File: src/rtl/matmul_pkg.sv
// Shared definitions for the matmul dot-product scheduler: float width, FSM encoding
// and the tag layout {valid, row, col, last} (the last flag sits at bit 0).
`define TAG_WIDTH(RB, CB) ((RB) + (CB) + 2)

package matmul_pkg;

  localparam int FLOAT_WIDTH = 32;

  typedef enum logic [1:0] {
    ST_IDLE  = 2'd0,
    ST_ISSUE = 2'd1,
    ST_DRAIN = 2'd2,
    ST_DONE  = 2'd3
  } state_e;

  localparam int TAG_LAST_POS = 0;
  localparam int TAG_COL_LSB  = 1;

  function automatic int tag_row_lsb(input int cb);
    return TAG_COL_LSB + cb;
  endfunction

  function automatic int tag_valid_pos(input int rb, input int cb);
    return TAG_COL_LSB + cb + rb;
  endfunction

  function automatic int tag_width(input int rb, input int cb);
    return `TAG_WIDTH(rb, cb);
  endfunction

endpackage

File: src/rtl/sched_result_fifo.sv
// Show-ahead synchronous FIFO: o_dout is the head entry; a write is visible one cycle later.
// A push while full or a pop while empty is ignored; the producer must track free space itself.
module sched_result_fifo #(
  parameter int WIDTH = 41,
  parameter int DEPTH = 8
) (
  input  logic             clk,
  input  logic             rst_n,
  input  logic             i_push,
  input  logic [WIDTH-1:0] i_din,
  input  logic             i_pop,
  output logic [WIDTH-1:0] o_dout,
  output logic             o_empty,
  output logic             o_full
);

  localparam int AW = $clog2(DEPTH);

  logic [AW:0]      r_wr_ptr;
  logic [AW:0]      r_rd_ptr;
  logic [WIDTH-1:0] r_mem [DEPTH];

  // Pointers carry one extra wrap bit so full and empty are distinguishable.
  assign o_empty = (r_wr_ptr == r_rd_ptr);
  assign o_full  = (r_wr_ptr[AW] != r_rd_ptr[AW]) && (r_wr_ptr[AW-1:0] == r_rd_ptr[AW-1:0]);
  assign o_dout  = r_mem[r_rd_ptr[AW-1:0]];

  always_ff @(posedge clk or negedge rst_n) begin
    if (!rst_n) begin
      r_wr_ptr <= '0;
      r_rd_ptr <= '0;
      for (int k = 0; k < DEPTH; k++) r_mem[k] <= '0;
    end else begin
      if (i_push && !o_full) begin
        r_mem[r_wr_ptr[AW-1:0]] <= i_din;
        r_wr_ptr                <= r_wr_ptr + 1'b1;
      end
      if (i_pop && !o_empty) r_rd_ptr <= r_rd_ptr + 1'b1;
    end
  end

endmodule

File: src/rtl/matmul_dot_sched.sv
// Walks C row-major, issuing A-row/B-col reads to a shared vec_dot; first result appears
// RD_LATENCY+DOT_LATENCY+2 cycles after start. Issues stall on zero credits, so the non-stallable pipe never overflows the FIFO.
module matmul_dot_sched
  import matmul_pkg::*;
#(
  parameter int FLOAT_WIDTH = matmul_pkg::FLOAT_WIDTH,
  parameter int ROW_BITS    = 4,
  parameter int COL_BITS    = 4,
  parameter int RD_LATENCY  = 1,
  parameter int DOT_LATENCY = 4,
  parameter int FIFO_DEPTH  = 8
) (
  input  logic                   clk,
  input  logic                   rst_n,
  input  logic                   i_start,
  input  logic [ROW_BITS-1:0]    i_m_rows,
  input  logic [COL_BITS-1:0]    i_n_cols,
  output logic                   o_busy,
  output logic                   o_done,
  output logic                   o_a_rd_en,
  output logic [ROW_BITS-1:0]    o_a_rd_addr,
  output logic                   o_b_rd_en,
  output logic [COL_BITS-1:0]    o_b_rd_addr,
  input  logic [FLOAT_WIDTH-1:0] i_dot_out,
  output logic                   o_res_valid,
  input  logic                   i_res_ready,
  output logic [FLOAT_WIDTH-1:0] o_res_data,
  output logic [ROW_BITS-1:0]    o_res_row,
  output logic [COL_BITS-1:0]    o_res_col,
  output logic                   o_res_last
);

  localparam int PIPE_DEPTH = RD_LATENCY + DOT_LATENCY;
  localparam int TW         = tag_width(ROW_BITS, COL_BITS);
  localparam int ROW_LSB    = tag_row_lsb(COL_BITS);
  localparam int VLD_POS    = tag_valid_pos(ROW_BITS, COL_BITS);
  localparam int CW         = $clog2(FIFO_DEPTH) + 1;
  localparam int FW         = FLOAT_WIDTH + ROW_BITS + COL_BITS + 1;

  state_e              r_state;
  state_e              w_state_nxt;
  logic [ROW_BITS-1:0] r_m_rows;
  logic [COL_BITS-1:0] r_n_cols;
  logic [ROW_BITS-1:0] r_i;
  logic [COL_BITS-1:0] r_j;
  logic [CW-1:0]       r_credits;
  logic                r_last_popped;
  logic [TW-1:0]       r_tag_pipe [PIPE_DEPTH];

  logic          w_issue;
  logic          w_issue_last;
  logic          w_pop;
  logic          w_push;
  logic          w_tags_idle;
  logic          w_fifo_empty;
  logic          w_fifo_full;
  logic [TW-1:0] w_tag_in;
  logic [TW-1:0] w_tag_out;
  logic [FW-1:0] w_fifo_din;
  logic [FW-1:0] w_fifo_dout;

  assign w_issue      = (r_state == ST_ISSUE) && (r_credits != '0);
  assign w_issue_last = w_issue && (r_i == r_m_rows - 1'b1) && (r_j == r_n_cols - 1'b1);
  assign w_pop        = o_res_valid && i_res_ready;

  assign o_busy      = (r_state != ST_IDLE);
  assign o_done      = (r_state == ST_DONE);
  assign o_a_rd_en   = w_issue;
  assign o_b_rd_en   = w_issue;
  assign o_a_rd_addr = r_i;
  assign o_b_rd_addr = r_j;

  always_comb begin
    w_state_nxt = r_state;
    case (r_state)
      ST_IDLE: begin
        if (i_start) begin
          w_state_nxt = ((i_m_rows == '0) || (i_n_cols == '0)) ? ST_DONE : ST_ISSUE;
        end
      end
      ST_ISSUE: if (w_issue_last) w_state_nxt = ST_DRAIN;
      ST_DRAIN: if (w_tags_idle && w_fifo_empty && r_last_popped) w_state_nxt = ST_DONE;
      ST_DONE:  w_state_nxt = ST_IDLE;
      default:  w_state_nxt = ST_IDLE;
    endcase
  end

  always_ff @(posedge clk or negedge rst_n) begin
    if (!rst_n) r_state <= ST_IDLE;
    else        r_state <= w_state_nxt;
  end

  // The final issue leaves i/j untouched so the addresses keep showing the last element.
  always_ff @(posedge clk or negedge rst_n) begin
    if (!rst_n) begin
      r_m_rows      <= '0;
      r_n_cols      <= '0;
      r_i           <= '0;
      r_j           <= '0;
      r_last_popped <= 1'b0;
    end else begin
      if ((r_state == ST_IDLE) && i_start) begin
        r_m_rows      <= i_m_rows;
        r_n_cols      <= i_n_cols;
        r_i           <= '0;
        r_j           <= '0;
        r_last_popped <= 1'b0;
      end else if (w_issue && !w_issue_last) begin
        if (r_j == r_n_cols - 1'b1) begin
          r_j <= '0;
          r_i <= r_i + 1'b1;
        end else begin
          r_j <= r_j + 1'b1;
        end
      end
      if (w_pop && o_res_last) r_last_popped <= 1'b1;
    end
  end

  always_ff @(posedge clk or negedge rst_n) begin
    if (!rst_n) begin
      r_credits <= CW'(FIFO_DEPTH);
    end else begin
      case ({w_issue, w_pop})
        2'b10:   r_credits <= r_credits - 1'b1;
        2'b01:   r_credits <= r_credits + 1'b1;
        default: r_credits <= r_credits;
      endcase
    end
  end

  assign w_tag_in  = {w_issue, r_i, r_j, w_issue_last};
  assign w_tag_out = r_tag_pipe[PIPE_DEPTH-1];
  assign w_push    = w_tag_out[VLD_POS];

  always_ff @(posedge clk or negedge rst_n) begin
    if (!rst_n) begin
      for (int k = 0; k < PIPE_DEPTH; k++) r_tag_pipe[k] <= '0;
    end else begin
      r_tag_pipe[0] <= w_tag_in;
      for (int k = 1; k < PIPE_DEPTH; k++) r_tag_pipe[k] <= r_tag_pipe[k-1];
    end
  end

  always_comb begin
    w_tags_idle = 1'b1;
    for (int k = 0; k < PIPE_DEPTH; k++) begin
      if (r_tag_pipe[k][VLD_POS]) w_tags_idle = 1'b0;
    end
  end

  assign w_fifo_din = {w_tag_out[ROW_LSB +: ROW_BITS], w_tag_out[TAG_COL_LSB +: COL_BITS],
                       w_tag_out[TAG_LAST_POS], i_dot_out};

  sched_result_fifo #(
    .WIDTH (FW),
    .DEPTH (FIFO_DEPTH)
  ) u_res_fifo (
    .clk     (clk),
    .rst_n   (rst_n),
    .i_push  (w_push),
    .i_din   (w_fifo_din),
    .i_pop   (w_pop),
    .o_dout  (w_fifo_dout),
    .o_empty (w_fifo_empty),
    .o_full  (w_fifo_full)
  );

  assign o_res_valid = !w_fifo_empty;
  assign o_res_data  = w_fifo_dout[FLOAT_WIDTH-1:0];
  assign o_res_last  = w_fifo_dout[FLOAT_WIDTH];
  assign o_res_col   = w_fifo_dout[FLOAT_WIDTH+1 +: COL_BITS];
  assign o_res_row   = w_fifo_dout[FLOAT_WIDTH+1+COL_BITS +: ROW_BITS];

  a_fifo_no_overflow: assert property (@(posedge clk) disable iff (!rst_n) !(w_push && w_fifo_full));
  a_credit_bound:     assert property (@(posedge clk) disable iff (!rst_n) r_credits <= CW'(FIFO_DEPTH));

endmodule

File: config.mk
export PLATFORM = ihp-sg13g2
export DESIGN_NAME = matmul_dot_sched
export DESIGN_NICKNAME = d
export VERILOG_FILES = /design/src/rtl/matmul_pkg.sv /design/src/rtl/sched_result_fifo.sv /design/src/rtl/matmul_dot_sched.sv
export SDC_FILE = /design/constraint.sdc
export NUM_CORES = 1
export LEC_CHECK = 0
export BUFFER_PORTS_ARGS = -buffer_cell sg13g2_buf_2
export CAP_MARGIN = 20
export CORE_MARGIN = 20
export CORE_UTILIZATION = 30
export DETAILED_ROUTE_END_ITERATION = 8
export PLACE_DENSITY = 0.53
export SLEW_MARGIN = 20
export SYNTH_ARGS = -nofsm -noshare
export SYNTH_HDL_FRONTEND = slang
export SYNTH_SLANG_ARGS = --single-unit
File: constraint.sdc
create_clock -name clk -period 2 [get_ports clk]
set_input_delay 0.2 -clock clk [delete_from_list [all_inputs] [get_ports clk]]
set_output_delay 0.2 -clock clk [all_outputs]
set_load 0.02 [all_outputs]
### Word-level counts from Yosys, hierarchy flattened

Cells that the tools add are included.

| operators by class | value |
|---|---|
| $add $sub $neg | 8 |
| magnitude comparators | 3 |
| equality and inequality tests | 13 |
| muxes and demuxes | 25 |
| bitwise operators | 2 |
| reductions and logical operators | 28 |

Operators by type and width:

| kind | number |
|---|---|
| $bwmux W328 | 1 |
| $bmux W41 S3 | 1 |
| $demux W41 S3 | 1 |
| $mux W41 | 3 |
| $mux W4 | 6 |
| $add A4 B1 Y4 const B | 5 |
| $logic_and A1 B1 Y1 | 13 |
| $eq A4 B4 Y1 | 3 |
| $sub A4 B1 Y4 const B | 3 |
| $reduce_bool A2 Y1 | 5 |
| $ge A4 B4 Y1 const B | 2 |
| $logic_not A4 Y1 | 2 |
| $mux W2 | 4 |
| $not A3 Y4 | 2 |
| $pmux W2 S4 | 1 |
| $pmux W4 S2 | 1 |
| $mux W1 | 7 |
| $eq A2 B2 Y1 const B | 3 |
| $ne A2 B2 Y1 const B | 3 |
| $eq A2 B1 Y1 const B | 2 |
| $lt A4 B1 Y1 const B | 1 |
| $reduce_bool A4 Y1 | 1 |
| $eq A3 B3 Y1 | 1 |
| $logic_not A1 Y1 | 3 |
| other kinds (5) | 5 |

| word-level totals | value |
|---|---|
| flip-flop bits (word level) | 409 |
| output and inout bits | 54 |

### Logic depth before layout (Yosys ltp)

Gate-level depths: netlist (run 1).

| depth | value |
|---|---|
| word-level depth | 9 |
| depth in mapped cells | 10 |
| mapped depth without buffers | 6 |

### By module

Synthesis (run 1) repeated with hierarchy kept, for this count alone.

| second synthesis, totals | value |
|---|---|
| cell total of the unflattened synthesis | 1144 |
| area, all modules | 33395.7 um^2 |

By module, submodules not included:

| module | instances | cells an instance | area each (um^2) |
|---|---|---|---|
| sched_result_fifo | 1 | 947 | 28522.4 |
| matmul_dot_sched | 1 | 197 | 4873.3 |

### Worst setup path before layout (run 1)

Ideal clock, no wire load.

| path | value |
|---|---|
| kind | register -> output |
| from | register u_res_fifo.r_rd_ptr[0] |
| to | output o_res_data[0] |
| arrival | 1.160 ns |
| data required time | 1.800 ns |
| path slack | 0.640 ns |
| cell stages (with the launch flop) | 6 |
| cells stage by stage | dfrbpq_1 > buf_8 > buf_2 > buf_1 > mux4_1 > mux2_1 |

| between the ends | value |
|---|---|
| cells in the longest elaborated chain, start to end | 4 |

RTL lines:

| item | RTL line | text |
|---|---|---|
| start: declaration | sched_result_fifo.sv:20 | `logic [AW:0] r_rd_ptr;` |
| start signal: assignment | sched_result_fifo.sv:38 | `if (i_pop && !o_empty) r_rd_ptr <= r_rd_ptr + 1'b1;` |
| $not A3 Y4 (not written as such) | sched_result_fifo.sv:26 | `assign o_dout = r_mem[r_rd_ptr[AW-1:0]];` |
| $bmux W41 S3 | sched_result_fifo.sv:26 |  |
| $mux W41 (not written as such) (2 in a row) | sched_result_fifo.sv:26 |  |
| end: declaration | matmul_dot_sched.sv:27 | `output logic [FLOAT_WIDTH-1:0] o_res_data,` |

No other way between the ends. The select of a mux whose other input is x is not followed.

### Worst setup path in the final report (run 1)

| path | value |
|---|---|
| from | register u_res_fifo.r_rd_ptr[0] |
| to | output o_res_data[13] |

The elaborated chain is that of the path after synthesis.

==> results of run 1 <==
==> routing by layer <==
| layer | vias to the layer above | GRT usage | share of wire |
|---|---|---|---|
| Metal1 | 4982 | - | - |
| Metal2 | 4622 | 0.1203 | 0.50 |
| Metal3 | 24 | 0.09716 | 0.49 |
| Metal4 | 0 | 0.0003663 | 0.0029 |
| Metal5 | - | 0 | 0 |
==> cells by family after synthesis <==
| family | Yosys count | share of synthesized area |
|---|---|---|
| XOR/XNOR | 23 | 0.01011 |
| multiplexers | 461 | 0.3027 |
| buffers and inverters | 127 | 0.04839 |
| AO/OA/AOI/OAI | 30 | 0.008675 |
| AND/OR/NAND/NOR | 81 | 0.02362 |
| flip-flops | 409 | 0.6065 |
==> synthesized netlist by cell type (3+ instances only) <==
cell type	count	area (um^2)
a21oi_1	13	117.9
and2_1	5	45.36
buf_1	62	450.0
buf_16	4	181.4
buf_2	10	90.72
buf_4	18	261.3
buf_8	24	566.1
dfrbpq_1	409	20040
inv_1	9	48.99
mux2_1	379	6877
mux4_1	82	3124
nand2_1	10	72.58
nand2b_1	4	36.29
nand3_1	8	72.58
nand4_1	6	65.32
nor2_1	11	79.83
nor2b_1	6	54.43
nor3_1	6	54.43
nor4_1	3	32.66
o21ai_1	13	117.9
or2_1	6	54.43
or3_1	5	63.50
xnor2_1	17	246.8
xor2_1	6	87.09
==> flip-flops by register name (all words and copies together) (netlist names) <==
register	flops
w_tag_out	10
r_state	2
r_last_popped	1
u_res_fifo.r_mem	328
u_res_fifo.r_wr_ptr	4
o_a_rd_addr	4
r_credits	4
r_n_cols	4
r_tag_pipe	40
o_b_rd_addr	4
u_res_fifo.r_rd_ptr	4
r_m_rows	4
==> stage by stage <==
step / utilization / instances / total power (uW) / hold slack, ns / setup WS (ns)
CTS: 0.3388 / 1350 / 36420 / 0.06538 / 0.001466
finish: 0.3390 / 1350 / 36040 / 0.1163 / 0.1504
detailed placement: 0.3112 / 1283 / 29140 / 0.1842 / 0.2143
global route: 0.3390 / 1350 / 37680 / 0.05321 / 0.006511
global placement: 0.3112 / 1283 / 29050 / 0.1837 / 0.2659
floorplan: - / 1131 / 26260 / 0.1836 / 0.6403
==> power by group through the flow <==
stage | registers [uW] | logic [uW] | clock network [uW]
finish | 17900 | 10900 | 7230
global route | 18300 | 11800 | 7590
CTS | 18000 | 11200 | 7300
detailed placement | 18000 | 11100 | 0
global placement | 18000 | 11100 | 0
floorplan | 17400 | 8850 | 0
==> worst min path at each step <==
stage	endpoint	slack, ns	cells after the start
after floorplan	r_tag_pipe[10]	0.18	0
after global placement	r_tag_pipe[14]	0.18	0
after detailed placement	r_tag_pipe[16]	0.18	0
after CTS	r_n_cols[0]	0.07	2
after global routing	r_n_cols[0]	0.05	2
final	r_n_cols[0]	0.12	2
==> what timing repair did <==
action / in CTS / in global routing
hold endpoints to repair: 0 / 0
resized for setup: 9 / 9
endpoints found under the setup margin: 22 / 20
==> final cells by class <==
cell class	count	area share
clock buffer	66	0.08096
clock inverter	1	0.0001472
timing repair buffer	270	0.06742
inverter	9	0.001325
sequential	409	0.5418
multi-input combinational	595	0.3083
==> critical path, stage by stage, from the launching register on <==
cell and delay (ns):
dfrbpq_1 0.26, buf_2 0.24, buf_1 0.29, mux4_1 0.30
mux2_1 0.16, buf_2 0.12
==> flow_summary.ini, run 1 <==
[outcome]
status = completed

[power]
p_leak_uw = 4.815
ir_drop_v = 0.01089
power_density_nw_per_um2 = 974.5
power_frac_comb = 0.302
seqPwrFrac = 0.497
switching_share = 0.2294
p_switching_uw = 8269
clockPowerShare = 0.201
internal_power_uw = 27760

[timing]
rsz0062_at_grt = no
fin_worst_skew_ns = 0.01055
slew-limit-headroom = 0.8028
setup-violations-final = 0
max_freq_mhz = 540.7
period_share = 0.9248
final-hold-violation-count = 0
slew_violations = 0
drv_fanout = 0
timing.final.crit_period_ns = 1.850
setup_tns_ns = 0
tightest_slew_ns = 0.4945

[floorplan]
tapCellCount = 0
die_y_um = 371.8
dieArea_um2 = 138300
pin_count = 98
core_um2 = 109100
rows = 87
start_util = 0.3029
die_w_um = 371.8

[global_routing]
grt_pass1_vias = 11066
antenna_found_initial = 0
grt_pass1_wl_mm = 85.94
grt_util_all_layers = 0.05397
grt_start_max_net_pins = 9
overflow = 0

[cts]
cts_setup_buffers = 0
cts_tree = done
cts_buffers = 61
root_buffer = buf_16
ctsHtreeMaxLevel = 3
ctsLongestPathBuffers = 3
clock-sinks = 409
cts.clk_slew.worst_paths_ns = 0.02
clock_latency_ns = 0.29
hold_buffers = 0

[detailed_routing]
firstDrtPassIters = 4
wl_metal4_um = 165
drt-total-wl_mm = 57.28
drcViolationCount = 0
vias = 9628
route.metal3.wl_mm = 28.35
drtIter0Drc = 264
ant_nets = 0
wl_metal2_mm = 28.76
viasPerCell = 7.132
routedWlPerCell_um = 42.43

[cells_and_area]
seq_area_um2 = 20040
syn_to_final_growth_pct = 11.93
drive_gt1_frac = 0.1719
final_common_cell = dfrbpq_1
layout_common_cells = dfrbpq_1, mux2_1, buf_2, buf_1, mux4_1
n_antenna_cell = 0
num-fill-cells = 6546
final_area_um2 = 36980
final_net_count = 1390
multi_input_area_um2 = 11400

[placed_design]
portBuffers = 97
gp_congestion = 0.4819
dpl_cell_area_um2 = 33940
detailed_place_hpwl_mm = 41.11

[logic_synthesis]
synth-main-ff-cell = dfrbpq_1
avgSynthCellArea_um2 = 29.21
synth_cell_types = 33
syn-num-nets = 1175
ys_warn_count = 1
seq_area_frac_synth = 0.6065
synth_seq_cells = 409
syn_area_um2 = 33040
netlist_instances = 1131

[critical_path]
rrSetupSlack_ns = 0.30
startpoint_type = register
r2r_cells = 7
worstSetupPathType = reg -> out
crit_start = u_res_fifo.r_rd_ptr[0]
crit_arrival_ns = 1.65
reg2reg_from = o_b_rd_addr[0]
crit_fanout = 8
worstReg2RegEnd = o_a_rd_addr[2]
critPathCapture = o_res_data[13]
cp-end-kind = output pin
worstPathRequired_ns = 1.80

[worst_hold_path]
hold_path.class = in -> reg
min_from = i_n_cols[0]

[flow_run]
cap_viol_max_count = 0
Note: power is estimated with default switching activity, not from simulation.
==> run 2, diff against run 1 <==
--- a/config.mk
+++ b/config.mk
@@ -7,10 +7,9 @@
 export LEC_CHECK = 0
 export BUFFER_PORTS_ARGS = -buffer_cell sg13g2_buf_2
 export CAP_MARGIN = 20
-export CORE_MARGIN = 20
 export CORE_UTILIZATION = 30
 export DETAILED_ROUTE_END_ITERATION = 8
-export PLACE_DENSITY = 0.53
+export PLACE_DENSITY = 0.55
 export SLEW_MARGIN = 20
 export SYNTH_ARGS = -nofsm -noshare
 export SYNTH_HDL_FRONTEND = slang
==> constraint.sdc (replaced) <==
create_clock -name clk -period 1.7 [get_ports clk]
set_input_delay 0.17 -clock clk [delete_from_list [all_inputs] [get_ports clk]]
set_output_delay 0.17 -clock clk [all_outputs]
set_load 0.02 [all_outputs]
==> run 2 against run 1 <==
Routed wire length rose by 0.39%; critical path depth rose by 1; global-route usage up 0.16 points; via count rose by 0.11%; first-iteration DRC count rose by 3.8%; sequential power is 17% higher; register-to-register slack got worse by 0.14 ns; combinational power rose by 19%; sequential share of layout area fell by 0.41 points; largest power group unchanged.
==> flow_summary.ini, run 2 (synthesized netlist as in run 1, its figures left out) <==
[cells_and_area]
layout_common_cells = dfrbpq_1, mux2_1, buf_2, buf_1, mux4_1
final_common_cell = dfrbpq_1
top_register = u_res_fifo.r_mem
seq_area_um2 = 20040
drive_gt1_frac = 0.1842
num-fill-cells = 6559
final_net_count = 1408
finalNonFillerCells = 1368
multi_input_area_um2 = 11410
largest_reg_flops = 328
syn_to_final_growth_pct = 12.80
n_antenna_cell = 0

[critical_path]
path_buf_inv = 4
critPathCapture = o_res_data[7]
reg2reg_from = u_res_fifo.r_wr_ptr[1]
startpoint_type = register
worstPathRequired_ns = 1.53
path_cells = buf_8, buf_4, buf_1, mux4_1, mux2_1, buf_2
path_delay_family = buffers and inverters
r2r_cells = 7
crit_fanout = 8
critical-path-slowest-cell = mux4_1
cp-end-kind = output pin
worstReg2RegEnd = u_res_fifo.r_mem[198]
crit_arrival_ns = 1.40
worstSetupPathType = reg -> out
crit_cells = 6
crit_start = u_res_fifo.r_rd_ptr[0]
rrSetupSlack_ns = 0.16
cpPeakStageDelay_ns = 0.25

[floorplan]
die_w_um = 366.8
pin_count = 98
start_util = 0.3033
rows = 87
tapCellCount = 0
die_y_um = 366.8
dieArea_um2 = 134600
core_um2 = 108900

[detailed_routing]
vias = 9639
drcViolationCount = 0
drt-total-wl_mm = 57.50
ant_nets = 0
route.metal3.wl_mm = 27.71
viasPerCell = 7.046
drtIter0Drc = 274
firstDrtPassIters = 4
routedWlPerCell_um = 42.03
wl_metal2_mm = 29.51
wl_metal4_um = 276

[placed_design]
detailed_place_hpwl_mm = 40.21
portBuffers = 97
placedCellCount = 1301
gp_congestion = 0.4796
dp_slack_ns = 0.05833

[global_routing]
overflow = 0
grt_start_max_net_pins = 9
grt_util_all_layers = 0.05560
grt_pass1_vias = 11066
grt_pass1_wl_mm = 86.25
antenna_found_initial = 0

[cts]
clock_latency_ns = 0.29
clock-sinks = 409
root_buffer = buf_16
ctsHtreeMaxLevel = 3
cts.clk_slew.worst_paths_ns = 0.02
ctsLongestPathBuffers = 3
cts_tree = done
hold_buffers = 0
cts_buffers = 61

[flow_run]
cap_viol_max_count = 0

[timing]
worst_slack_ns = 0.1320
setup_tns_ns = 0
drv_fanout = 0
slew-limit-headroom = 0.8883
timing.final.crit_period_ns = 1.568
whs_ns = 0.08256
period_share = 0.9224
setup-violations-final = 0
rsz0062_at_grt = no
tightest_slew_ns = 0.2800
final-hold-violation-count = 0
max_freq_mhz = 637.8
slew_violations = 0
fin_worst_skew_ns = 0.008723

[power]
p_leak_uw = 4.783
power_density_nw_per_um2 = 1142
ir_drop_v = 0.01152

[worst_hold_path]
hold_path.class = in -> reg

[outcome]
status = completed
-- run 2: layout make-up --
cell class | instances | area share
Multi-Input combinational cell | 595 | 0.3062
Sequential cell | 409 | 0.5377
Timing Repair Buffer | 288 | 0.07430
Inverter | 9 | 0.001315
Clock inverter | 1 | 0.0001461
Clock buffer | 66 | 0.08034
-- run 2: report_power, final --
part	switching (uW)	internal [uW]	total, uW
combinational	5260	7770	13000
sequential	1630	19400	21000
clock	2880	5640	8520
total	9770	32800	42600
-- run 2: repair_timing --
item                                    CTS  global route
endpoints found under the setup margin   40            88
setup buffers                             0             0
gates resized for setup                  37            19
-- run 2: per-stage QoR --
stage          total power, uW  area (um^2)  utilization
2_1_floorplan            30890        33040            -
3_3_place_gp             34100        34030       0.3124
3_5_place_dp             34210        34040       0.3125
4_1_cts                  42940        37180       0.3413
5_1_grt                  44450        37260       0.3421
6_report                 42570        37260       0.3421
-- run 2: worst min path at each step --
| stage | to | from | slack, ns | cells after the start |
|---|---|---|---|---|
| floorplan | r_tag_pipe[10] | r_tag_pipe[20] | 0.18 | 0 |
| global placement | w_tag_out[3] | r_tag_pipe[13] | 0.18 | 0 |
| detailed placement | r_tag_pipe[13] | r_tag_pipe[23] | 0.18 | 0 |
| CTS | r_n_cols[1] | i_n_cols[1] | 0.02 | 2 |
| global route | r_n_cols[1] | i_n_cols[1] | 0.02 | 2 |
| finish | r_n_cols[1] | i_n_cols[1] | 0.08 | 2 |
-- run 2: routing by layer --
layer   vias up  global-route usage  share of wire
Metal1     4999                   -              -
Metal2     4600              0.1262           0.51
Metal3       40             0.09823           0.48
Metal4        0                   0         0.0048
Metal5        -                   0              0
